$ cat src/rtl/machine_pkg.sv
// Shared types and sizing for the solver scheduler and its round-robin arbiters.
package machine_pkg;

  localparam int unsigned SOLVER_UNITS     = 4;
  localparam int unsigned MAX_WIRING_WIDTH = 10;
  localparam int unsigned PRESS_WIDTH      = 4;
  localparam int unsigned RESULT_WIDTH     = 16;

  typedef logic [MAX_WIRING_WIDTH-1:0] wiring_t;
  typedef logic [PRESS_WIDTH-1:0]      press_count_t;
  typedef logic [RESULT_WIDTH-1:0]     result_t;

  typedef enum logic [1:0] {
    StIdle,
    StStream,
    StDrain,
    StDone
  } sched_state_e;

endpackage

$ cat src/rtl/rr_arbiter.sv
// Rotating-priority arbiter: grants the first requester at or after the pointer,
// and on advance moves the pointer to one past the winner.
module rr_arbiter #(
  parameter int unsigned N = 4
) (
  input  logic         clk,
  input  logic         rst,
  input  logic [N-1:0] i_req,
  input  logic         i_advance,
  output logic [N-1:0] o_grant
);

  localparam int unsigned PW = (N > 1) ? $clog2(N) : 1;

  logic [PW-1:0] r_ptr;
  logic [PW-1:0] w_idx;
  logic          w_found;
  int unsigned   w_cand;

  always_comb begin
    o_grant = '0;
    w_idx   = '0;
    w_found = 1'b0;
    w_cand  = 0;
    for (int unsigned k = 0; k < N; k++) begin
      w_cand = (32'(r_ptr) + k) % N;
      if (!w_found && i_req[w_cand]) begin
        o_grant[w_cand] = 1'b1;
        w_idx           = PW'(w_cand);
        w_found         = 1'b1;
      end
    end
  end

  always_ff @(posedge clk) begin
    if (rst) begin
      r_ptr <= '0;
    end else if (i_advance && w_found) begin
      r_ptr <= (w_idx == PW'(N - 1)) ? '0 : w_idx + 1'b1;
    end
  end

endmodule

$ cat src/rtl/machine_solver_scheduler.sv
// Dispatches wiring lines to idle solver units and gathers their results into
// running press / failure totals; signals done after end-of-file drains.
module machine_solver_scheduler
  import machine_pkg::*;
(
  input  logic                                clk,
  input  logic                                rst,
  input  logic                                in_valid,
  input  logic [MAX_WIRING_WIDTH-1:0]         in_data,
  input  logic                                in_end_of_line,
  input  logic                                in_end_of_file,
  output logic                                in_ready,
  input  logic [SOLVER_UNITS-1:0]             unit_ready,
  output logic [SOLVER_UNITS-1:0]             unit_wiring_valid,
  output logic [MAX_WIRING_WIDTH-1:0]         unit_wiring_data,
  output logic                                unit_end_of_line,
  input  logic [SOLVER_UNITS-1:0]             unit_result_valid,
  input  logic [SOLVER_UNITS-1:0]             unit_result_failed,
  input  logic [SOLVER_UNITS*PRESS_WIDTH-1:0] unit_press_count,
  output logic [SOLVER_UNITS-1:0]             unit_result_ack,
  output logic [RESULT_WIDTH-1:0]             total_presses,
  output logic [7:0]                          fail_count,
  output logic                                done
);

  sched_state_e                r_state, w_state_d;
  logic [SOLVER_UNITS-1:0]     r_grant;
  logic [SOLVER_UNITS-1:0]     r_wvalid;
  wiring_t                     r_wdata;
  logic                        r_weol;
  logic [SOLVER_UNITS-1:0]     r_ack;
  result_t                     r_total;
  logic [7:0]                  r_fail;

  logic [SOLVER_UNITS-1:0]     w_disp_req, w_disp_grant;
  logic [SOLVER_UNITS-1:0]     w_res_req, w_res_grant;
  logic                        w_disp_adv;
  logic                        w_accept;
  logic                        w_ack_failed;
  press_count_t                w_ack_press;

  // A unit still seeing its final strobe has not yet dropped ready; keep it out of selection.
  assign w_disp_req = unit_ready & ~r_wvalid;
  // The unit being acked clears its valid only after this cycle; mask it to avoid a double pop.
  assign w_res_req  = unit_result_valid & ~r_ack;
  assign w_accept   = in_ready && in_valid;

  rr_arbiter #(.N(SOLVER_UNITS)) u_disp_arb (
    .clk       (clk),
    .rst       (rst),
    .i_req     (w_disp_req),
    .i_advance (w_disp_adv),
    .o_grant   (w_disp_grant)
  );

  rr_arbiter #(.N(SOLVER_UNITS)) u_res_arb (
    .clk       (clk),
    .rst       (rst),
    .i_req     (w_res_req),
    .i_advance (1'b1),
    .o_grant   (w_res_grant)
  );

  always_comb begin
    w_state_d  = r_state;
    w_disp_adv = 1'b0;
    in_ready   = 1'b0;
    done       = 1'b0;
    unique case (r_state)
      StIdle: begin
        if (in_end_of_file && !in_valid) begin
          w_state_d = StDrain;
        end else if (|w_disp_req) begin
          w_disp_adv = 1'b1;
          w_state_d  = StStream;
        end
      end
      StStream: begin
        in_ready = 1'b1;
        if (in_valid && in_end_of_line) w_state_d = StIdle;
      end
      StDrain: begin
        if ((&unit_ready) && !(|unit_result_valid) && !(|r_ack)) w_state_d = StDone;
      end
      StDone:  done = 1'b1;
      default: w_state_d = StIdle;
    endcase
  end

  always_comb begin
    w_ack_failed = 1'b0;
    w_ack_press  = '0;
    for (int unsigned i = 0; i < SOLVER_UNITS; i++) begin
      if (r_ack[i]) begin
        w_ack_failed = unit_result_failed[i];
        w_ack_press  = unit_press_count[i*PRESS_WIDTH +: PRESS_WIDTH];
      end
    end
  end

  always_ff @(posedge clk) begin
    if (rst) begin
      r_state  <= StIdle;
      r_grant  <= '0;
      r_wvalid <= '0;
      r_wdata  <= '0;
      r_weol   <= 1'b0;
      r_ack    <= '0;
      r_total  <= '0;
      r_fail   <= '0;
    end else begin
      r_state  <= w_state_d;
      if (w_disp_adv) r_grant <= w_disp_grant;
      r_wvalid <= w_accept ? r_grant : '0;
      r_weol   <= w_accept && in_end_of_line;
      if (w_accept) r_wdata <= in_data;
      r_ack    <= w_res_grant;
      if (|r_ack) begin
        if (w_ack_failed) begin
          if (r_fail != 8'hFF) r_fail <= r_fail + 8'd1;
        end else begin
          r_total <= r_total + RESULT_WIDTH'(w_ack_press);
        end
      end
    end
  end

  assign unit_wiring_valid = r_wvalid;
  assign unit_wiring_data  = r_wdata;
  assign unit_end_of_line  = r_weol;
  assign unit_result_ack   = r_ack;
  assign total_presses     = r_total;
  assign fail_count        = r_fail;

endmodule

$ cat config.mk
export PLATFORM = asap7
export DESIGN_NAME = machine_solver_scheduler
export DESIGN_NICKNAME = d
export VERILOG_FILES = /design/src/rtl/machine_pkg.sv /design/src/rtl/rr_arbiter.sv /design/src/rtl/machine_solver_scheduler.sv
export SDC_FILE = /design/constraint.sdc
export NUM_CORES = 1
export LEC_CHECK = 0
export ABC_CLOCK_PERIOD_IN_PS = 460
export BUFFER_PORTS_ARGS = -buffer_cell BUFx3_ASAP7_75t_R
export CAP_MARGIN = 20
export CORE_UTILIZATION = 54
export CORNER = TC
export DETAILED_ROUTE_END_ITERATION = 8
export HOLD_SLACK_MARGIN = 8.0
export PLACE_DENSITY = 0.83
export REMOVE_ABC_BUFFERS = 1
export SLEW_MARGIN = 10
export SYNTH_ARGS = -nofsm -noshare
export SYNTH_HDL_FRONTEND = slang
export SYNTH_SLANG_ARGS = --single-unit
$ cat constraint.sdc
# times in ps, capacitances in fF
create_clock -name clk -period 460 [get_ports clk]
set_input_delay 69 -clock clk [delete_from_list [all_inputs] [get_ports clk]]
set_output_delay 69 -clock clk [all_outputs]
set_load 2 [all_outputs]
==> results of run 1 <==
==> area by class of cell <==
class	instances	area share
repair buffers	89	0.148
multi-input cells	230	0.454
inverters	59	0.0507
well taps	64	0.0355
clock buffers	8	0.0180
flip-flops and latches	53	0.294
==> registers in the layout (all words and copies together), names as in the netlist <==
| register | count |
|---|---|
| unit_result_ack | 4 |
| total_presses | 16 |
| unit_wiring_valid | 4 |
| r_grant | 4 |
| unit_wiring_data | 10 |
| u_disp_arb.r_ptr | 2 |
| unit_end_of_line | 1 |
| u_res_arb.r_ptr | 2 |
| r_state | 2 |
| fail_count | 8 |
==> metal layers <==
layer | share of wire | vias up | global-route usage
M1 | - | 1362 | -
M2 | 0.37 | 1686 | 0.182
M3 | 0.48 | 201 | 0.174
M4 | 0.081 | 67 | 0.0254
M5 | 0.070 | 0 | 0.0398
M6 | 0 | 0 | 0
M7 | 0 | - | 0
==> worst min path at each step <==
stage                                       start                              end  slack, ps  cells past startpoint
final                              in_end_of_line      unit_end_of_line$_SDFF_PP0_         19                      2
after CTS                          in_end_of_line      unit_end_of_line$_SDFF_PP0_         17                      2
after global placement    r_grant[0]$_SDFFE_PP0P_  unit_wiring_valid[0]$_SDFF_PP0_         57                      1
after floorplan           r_grant[0]$_SDFFE_PP0P_  unit_wiring_valid[0]$_SDFF_PP0_         55                      1
after detailed placement  r_grant[3]$_SDFFE_PP0P_  unit_wiring_valid[3]$_SDFF_PP0_         56                      1
after global routing               in_end_of_line      unit_end_of_line$_SDFF_PP0_         14                      2
==> worst reg2reg max path: stages (launching register included) <==
cell      delay, ps
DFFHQNx1         96
NAND2x2          39
AO221x1          31
AND4x1           44
FAx1             34
AO22x1           35
OA22x2           42
OR3x1            51
OAI21x1          16
AND3x2           29
==> logic make-up (layout without fill, tap and decap cells) <==
family | count (synthesis) | count (layout) | share of synthesized area
buf+inv | 74 | 156 | 0.0952
compound gates | 85 | 85 | 0.218
fa+ha+maj | 5 | 5 | 0.0168
simple gates | 130 | 130 | 0.276
flops | 53 | 53 | 0.355
xor+xnor | 10 | 10 | 0.0386
==> power by group through the flow <==
| stage | Combinational [uW] | Clock (uW) | Sequential [uW] |
|---|---|---|---|
| 6_report | 106 | 78.7 | 162 |
| 5_1_grt | 111 | 83.3 | 163 |
| 4_1_cts | 106 | 79.5 | 162 |
| 3_5_place_dp | 105 | 0 | 168 |
| 3_3_place_gp | 104 | 0 | 168 |
| 2_1_floorplan | 79.6 | 0 | 167 |
==> stage by stage <==
stage | utilization | hold WS (ps)
after floorplan | - | 54.8
after global placement | 0.671 | 56.8
after detailed placement | 0.671 | 56.2
after CTS | 0.683 | 17.2
after global routing | 0.683 | 13.7
final | 0.683 | 18.9
==> cell usage after synthesis, types with 2 or more instances <==
cell type  count
OA21x2        11
AND2x2        16
AO22x1         6
BUFx2          9
AO221x1        5
AND4x1         6
INVx1         56
AO21x1        21
OR5x1          2
OR3x1         18
BUFx6f         5
DFFHQNx1      53
XNOR2x1        5
OR2x2          5
OR4x1          5
MAJx2          4
NOR2x1        12
OA211x2       22
NAND3x1        2
AND3x2         2
NAND2x1       32
XNOR2x2        5
AND3x1        26
OAI21x1       12
AO32x1         3
==> flow_metrics.py, run 1 <==
metrics = {
    "status": {
        "run_status": "finished, final reports clean",
    },
    "power_and_ir_drop": {
        "irDropWorstVdd_mv": 1.85,
        "combPwrFrac": 0.305,
        "power.density_nw_per_um2": 6580,
        "power_uw": 346,
        "clockPowerShare": 0.227,
        "intPower_uw": 243,
        "leakagePower_uw": 0.0501,
        "seqPwrFrac": 0.468,
        "p_sw_frac": 0.298,
        "p_switching_uw": 103,
    },
    "grt": {
        "grt_use_total": 0.0862,
        "grt_max_degree": 26,
        "grt_overflow": 0,
        "grt_first_pass_wirelength_um": 1400,
        "grt_pass1_vias": 3274,
    },
    "yosys": {
        "ys.flop_type": "DFFHQNx1",
        "postSynthAreaPerCell_um2": 0.122,
        "yosysWarnings": 1,
        "yosys-top-cells-area": "DFFHQNx1 (36%), NAND2x1 (6.4%), OA211x2 (5.9%), INVx1 (5.6%), AND3x1 (5.2%)",
        "synth_top_area_cell": "DFFHQNx1",
        "yosysSeqAreaShare": 0.355,
        "synth-async-reset-ratio": 0,
        "yosys.cell_types.count": 39,
        "synthCells": 357,
        "synth_seq_cells": 53,
        "netlist_area_um2": 43.5,
        "synth_top_area_frac": 0.355,
    },
    "drt": {
        "via_per_inst": 6.59,
        "drt_pass1_iterations": 4,
        "wire_per_inst_um": 1.67,
        "drtAntennaViolNets": 0,
        "wl_m2_um": 306,
        "m3_length_um": 403,
        "drtIter0Drc": 98,
        "vias": 3316,
        "drc": 0,
        "routed_wl_um": 838,
        "wl_m4_um": 68,
    },
    "setup_path": {
        "r2r_setup_slack_ps": 32,
        "required_ps": 504,
        "worstReg2RegEnd": "total_presses[8]$_SDFFE_PP0P_",
        "cp-startpoint": "unit_result_ack[3]$_SDFF_PP0_",
        "critPathMaxStageDelay_ps": 96,
        "crit_arrival_ps": 472,
        "worst-path-buf-inv": 0,
        "crit_chain": "NAND2x2 > AO221x1 > AND4x1 > FAx1 > AO22x1 > OA22x2 > OR3x1 > OAI21x1 > AND3x2",
        "crit_path_end": "total_presses[8]$_SDFFE_PP0P_",
        "cpLargestDelayFamily": "simple AND/OR/NAND/NOR gates",
        "start_kind": "flip-flop",
        "critPathMaxFanout": 12,
        "r2r_cells": 9,
        "end_kind": "flip-flop",
        "reg2reg_from": "unit_result_ack[3]$_SDFF_PP0_",
        "worstSetupPathType": "flip-flop to flip-flop",
        "critical_path.slowest_cell": "DFFHQNx1",
        "worst-path-stages": 9,
    },
    "placed_design": {
        "dp_cells": 495,
        "hpwlAfterDp_um": 672,
        "io_buffer_count": 87,
        "place_congestion": 0.582,
        "place_ws_ps": 41.0,
        "post_dp_cell_area_um2": 51.7,
    },
    "sta": {
        "layout_min_cycle_time_ps": 428,
        "fmax_mhz": 2340,
        "slew-limit-headroom": 0.451,
        "final_hold_viol_count": 0,
        "worst_slew_pin_slew_ps": 176,
        "skew_ps": 5.68,
        "finalCritPeriodShare": 0.931,
        "setup_viol": 0,
        "fin_setup_tns_ps": 0,
        "rsz0062_at_grt": "no",
        "drv_slew": 0,
        "setup_ws_ps": 31.9,
    },
    "floorplanning": {
        "rows": 32,
        "io_pins": 88,
        "dieHeight_um": 11.0,
        "start_util": 0.565,
        "dieArea_um2": 120,
        "die_x_um": 11.0,
        "core_um2": 77.0,
    },
    "finish": {
        "nNetsFinal": 482,
        "fillers": 423,
        "drive_gt1_frac": 0.390,
        "num_antenna_cells": 0,
        "fin_area_um2": 52.6,
        "layout.area.seq_um2": 15.5,
        "final_cell_mix": "BUFx3 (89), INVx1 (56), DFFHQNx1 (53)",
        "multiInputGateArea_um2": 23.9,
        "final_cell_count_no_fill": 503,
        "final_common_cell": "BUFx3",
        "area_growth_syn_to_layout_pct": 21.0,
    },
    "run": {
        "drv_cap": 0,
    },
    "cts": {
        "cts-root-buf": "BUFx2",
        "ctsResizeCount": 0,
        "cts_inserted_buffers": 5,
        "htreeDepth": 2,
        "cts_tree": "built",
        "cts.reportedPaths.clkPinSlew_ps": 47,
        "clk_latency_ps": 58,
        "clock_path_buffers": 2,
        "cts.sinks": 53,
        "cts_hold_buf": 0,
        "postCtsSetupBuffers": 0,
    },
    "min_path": {
        "min_path_type": "primary input to flip-flop",
    },
}
Power figures use the tool's default switching activity.
==> inputs of run 2 (changes only) <==
CELL_PAD_IN_SITES_DETAIL_PLACEMENT = 1   (was default)
CELL_PAD_IN_SITES_GLOBAL_PLACEMENT = 1   (was default)
CORE_UTILIZATION = 41   (was 54)
HOLD_SLACK_MARGIN = default   (was 8.0)
PLACE_DENSITY = 0.82   (was 0.83)
==> run 2 against run 1 <==
  * Wire length grew 7.3%
  * Final cell count grew 1.8%
  * Non-clock buffer count is the same
  * Critical path depth is the same
  * Critical path type unchanged
  * Critical endpoint unchanged
  * Fmax grew 0.76%
  * Die area grew 26%
  * Register-to-register slack gained 3 ps
==> flow_metrics.py, run 2 (synthesis results as in run 1) <==
metrics = {
    "cts": {
        "htreeDepth": 2,
        "cts.sinks": 53,
        "cts_hold_buf": 0,
        "cts-root-buf": "BUFx2",
        "cts.reportedPaths.clkPinSlew_ps": 48,
        "ctsResizeCount": 0,
        "cts_tree": "built",
        "cts_inserted_buffers": 5,
        "postCtsSetupBuffers": 0,
        "clock_path_buffers": 2,
        "clk_latency_ps": 58,
    },
    "finish": {
        "nNetsFinal": 482,
        "drive_gt1_frac": 0.388,
        "fillers": 724,
        "largest_reg_flops": 16,
        "num_antenna_cells": 0,
        "final_cell_mix": "BUFx3 (89), INVx1 (56), DFFHQNx1 (53)",
        "final_common_cell": "BUFx3",
        "area_growth_syn_to_layout_pct": 20.7,
    },
    "power_and_ir_drop": {
        "power.density_nw_per_um2": 6210,
        "irDropWorstVdd_mv": 1.71,
        "leakagePower_uw": 0.0495,
    },
    "setup_path": {
        "start_kind": "flip-flop",
        "reg2reg_from": "unit_result_ack[3]$_SDFF_PP0_",
        "required_ps": 506,
        "crit_arrival_ps": 471,
        "worstSetupPathType": "flip-flop to flip-flop",
        "end_kind": "flip-flop",
        "cp-startpoint": "unit_result_ack[3]$_SDFF_PP0_",
        "critPathMaxFanout": 12,
    },
    "min_path": {
        "worstHoldStart": "in_end_of_line",
        "min_path_type": "primary input to flip-flop",
    },
    "drt": {
        "wl_m2_um": 339,
        "m3_length_um": 428,
        "wire_per_inst_um": 1.76,
        "routed_wl_um": 899,
        "wl_m4_um": 88,
        "drtAntennaViolNets": 0,
        "via_per_inst": 6.40,
        "drt_pass1_iterations": 2,
        "vias": 3279,
        "drc": 0,
        "drtIter0Drc": 41,
    },
    "sta": {
        "holdWs_ps": 17.0,
        "skew_ps": 5.44,
        "rsz0062_at_grt": "no",
        "drv_slew": 0,
        "worst_slew_pin_slew_ps": 168,
        "finalCritPeriodShare": 0.924,
        "slew-limit-headroom": 0.474,
        "layout_min_cycle_time_ps": 425,
        "fmax_mhz": 2350,
        "setup_viol": 0,
        "final_hold_viol_count": 0,
        "fin_setup_tns_ps": 0,
    },
    "floorplanning": {
        "die_x_um": 12.3,
        "start_util": 0.424,
        "io_pins": 88,
        "rows": 37,
        "dieHeight_um": 12.3,
        "core_um2": 102,
        "dieArea_um2": 151,
    },
    "grt": {
        "grt_pass1_vias": 3468,
        "grt_first_pass_wirelength_um": 1500,
        "grt_use_total": 0.0744,
        "grt_max_degree": 24,
        "grt_overflow": 0,
    },
    "placed_design": {
        "io_buffer_count": 87,
        "place_congestion": 0.529,
        "hpwlAfterDp_um": 733,
    },
    "run": {
        "drv_cap": 0,
    },
    "status": {
        "run_status": "finished, final reports clean",
    },
}
==> run 2: changes by cell type in the layout (fill, tap and decap cells not counted), sizes merged <==
cell	delta
BUF	-2
INV	+1
==> run 2: through the flow <==
step                std cells  utilization  power (uW)  instance area (um^2)  worst slack, ps
floorplan                 342            -         247                  42.0             64.0
global placement          505        0.507         273                  51.9             45.9
detailed placement        505        0.507         275                  51.9             38.8
CTS                       512        0.512         328                  52.5             34.6
global route              512        0.512         337                  52.5             17.1
finish                    512        0.512         326                  52.5             35.1
==> run 2: critical path, cell delays in order (launching register included) <==
cell and delay, ps:
DFFHQNx1 97, NAND2x2 36, AO221x1 30, AND4x1 43, FAx1 34, AO22x1 35
OA22x2 43, OR3x1 47, OAI21x1 16, AND3x2 29
==> run 2: area by class of cell <==
cell class / count / area [um^2] / share of cell area
Inverter: 59 / 2.67 / 0.0508
Timing Repair Buffer: 89 / 7.79 / 0.148
Clock inverter: 1 / 0.102 / 0.00194
Clock buffer: 6 / 0.437 / 0.00833
Multi-Input combinational cell: 230 / 23.9 / 0.455
Sequential cell: 53 / 15.5 / 0.294
Tap cell: 74 / 2.16 / 0.0411
==> run 2: where the power goes <==
part,internal [uW],switching [uW],total (uW)
Combinational,56.7,48.9,106
Clock,14.8,43.0,57.9
Sequential,150,12.6,162
Total,221,105,326
==> run 2: metal layers <==
| metal | part of all wire | up-vias | global-route usage |
|---|---|---|---|
| M7 | 0 | - | 0 |
| M6 | 0 | 0 | 0 |
| M5 | 0.048 | 0 | 0.0253 |
| M4 | 0.098 | 48 | 0.0330 |
| M3 | 0.48 | 151 | 0.149 |
| M2 | 0.38 | 1720 | 0.157 |
| M1 | - | 1360 | - |
==> run 2: final timing paths <==
path	to	slack, ps	cells past startpoint
worst max-delay path	total_presses[8]$_SDFFE_PP0P_	35	9
worst max register to register	total_presses[8]$_SDFFE_PP0P_	35	9
worst min register to register	unit_wiring_valid[2]$_SDFF_PP0_	56	1
worst min-delay path	unit_end_of_line$_SDFF_PP0_	17	2
==> inputs of run 3 (changes only) <==
--- a/config.mk
+++ b/config.mk
@@ -9,7 +9,5 @@
 export BUFFER_PORTS_ARGS = -buffer_cell BUFx3_ASAP7_75t_R
 export CAP_MARGIN = 20
-export CELL_PAD_IN_SITES_DETAIL_PLACEMENT = 1
-export CELL_PAD_IN_SITES_GLOBAL_PLACEMENT = 1
-export CORE_UTILIZATION = 41
+export CORE_UTILIZATION = 54
 export CORNER = TC
 export DETAILED_ROUTE_END_ITERATION = 8
==> constraint.sdc (replaced) <==
# times in ps, capacitances in fF
create_clock -name clk -period 460 [get_ports clk]
set_input_delay 46 -clock clk [delete_from_list [all_inputs] [get_ports clk]]
set_output_delay 46 -clock clk [all_outputs]
set_load 2 [all_outputs]
==> run 3 against run 2 <==
  * Flip-flop and latch count did not move
  * Highest routed layer unchanged
  * Critical endpoint unchanged
  * Largest cell class unchanged
  * Final cell count down 1.8%
  * Power is 0.67% higher
  * Register-to-register slack better by 3 ps
  * Hold slack got worse by 12 ps
==> flow_metrics.py, run 3 (synthesis results as in run 1) <==
metrics = {
    "power_and_ir_drop": {
        "power.density_nw_per_um2": 6260,
        "irDropWorstVdd_mv": 1.87,
        "power_uw": 328,
        "leakagePower_uw": 0.0498,
    },
    "cts": {
        "cts_tree": "built",
        "htreeDepth": 2,
        "postCtsSetupBuffers": 0,
        "clock_path_buffers": 2,
        "cts_inserted_buffers": 5,
        "clk_latency_ps": 57,
        "cts.sinks": 53,
        "cts.reportedPaths.clkPinSlew_ps": 41,
        "cts-root-buf": "BUFx2",
        "ctsResizeCount": 0,
    },
    "finish": {
        "drive_gt1_frac": 0.390,
        "num_antenna_cells": 0,
        "area_growth_syn_to_layout_pct": 20.5,
        "nNetsFinal": 484,
        "largest_reg_flops": 16,
        "fin_area_um2": 52.4,
        "final_common_cell": "BUFx3",
        "fillers": 457,
        "final_cell_mix": "BUFx3 (89), INVx1 (56), DFFHQNx1 (53)",
    },
    "setup_path": {
        "crit_arrival_ps": 469,
        "critPathMaxFanout": 12,
        "start_kind": "flip-flop",
        "worstSetupPathType": "flip-flop to flip-flop",
        "end_kind": "flip-flop",
        "required_ps": 507,
    },
    "drt": {
        "via_per_inst": 6.62,
        "vias": 3332,
        "wire_per_inst_um": 1.67,
        "drt_pass1_iterations": 4,
        "routed_wl_um": 841,
        "drtAntennaViolNets": 0,
        "drtIter0Drc": 73,
        "drc": 0,
    },
    "floorplanning": {
        "dieArea_um2": 120,
        "die_x_um": 11.0,
        "core_um2": 77.0,
        "dieHeight_um": 11.0,
        "start_util": 0.565,
        "io_pins": 88,
        "rows": 32,
    },
    "sta": {
        "setup_viol": 0,
        "fmax_mhz": 2370,
        "slew-limit-headroom": 0.472,
        "final_hold_viol_count": 0,
        "worst_slew_pin_slew_ps": 169,
        "skew_ps": 5.78,
        "finalCritPeriodShare": 0.917,
        "drv_slew": 0,
        "fin_setup_tns_ps": 0,
        "layout_min_cycle_time_ps": 422,
        "rsz0062_at_grt": "no",
    },
    "grt": {
        "grt_use_total": 0.0865,
        "grt_max_degree": 23,
        "grt_pass1_vias": 3043,
        "grt_overflow": 0,
        "grt_first_pass_wirelength_um": 1410,
    },
    "placed_design": {
        "post_dp_cell_area_um2": 51.7,
        "place_congestion": 0.568,
        "hpwlAfterDp_um": 681,
        "io_buffer_count": 87,
    },
    "min_path": {
        "min_path_type": "primary input to flip-flop",
    },
    "run": {
        "drv_cap": 0,
    },
    "status": {
        "run_status": "finished, final reports clean",
    },
}
run 3: final timing paths:
path         slack (ps)  depth (start not counted)                              end                          start
max                  38                          9    total_presses[8]$_SDFFE_PP0P_  unit_result_ack[3]$_SDFF_PP0_
min reg2reg          55                          1  unit_wiring_valid[0]$_SDFF_PP0_        r_grant[0]$_SDFFE_PP0P_
max reg2reg          38                          9    total_presses[8]$_SDFFE_PP0P_  unit_result_ack[3]$_SDFF_PP0_
min                   5                          2       fail_count[6]$_SDFFE_PP0P_                            rst
run 3: worst max-delay path: stages (launching register included):
cell and delay, ps:
DFFHQNx1 95, NAND2x2 36, AO221x1 31, AND4x1 44, FAx1 33, AO22x1 35
OA22x2 43, OR3x1 48, OAI21x1 16, AND3x2 29
run 3: per-layer routing:
metal / wire length, um / vias to the layer above / global-route usage
M2: 334 / 1714 / 0.203
M5: 33 / 0 / 0.0264
M7: 0 / - / 0
M4: 98 / 42 / 0.0324
M6: 0 / 0 / 0
M3: 375 / 215 / 0.161
M1: - / 1361 / -
run 3: layout make-up:
class	instances	area, um^2	share of cell area
multi-input combinational	230	23.9	0.456
sequential	53	15.5	0.295
timing repair buffer	91	7.93	0.151
inverter	59	2.67	0.0509
tap	64	1.87	0.0356
clock buffer	6	0.569	0.0109
run 3: metrics by stage:
step           std cells  hold slack, ps  setup slack [ps]   util
2_1_floorplan        342            41.7              64.0      -
3_3_place_gp         495            56.2              49.4  0.671
3_5_place_dp         495            56.3              39.9  0.671
4_1_cts              503            2.66              38.3  0.680
5_1_grt              503           0.935              26.8  0.680
6_report             503            4.59              38.0  0.680
run 3: power breakdown:
group	total (uW)	switching [uW]	internal, uW
registers	162	12.4	150
logic	106	48.9	56.9
clock network	60.0	39.6	20.3
run 3: repair_timing:
action                                  in CTS  in global routing
endpoints found under the hold margin        1                  0
hold buffers                                 2                  0
endpoints found under the setup margin       0                  0
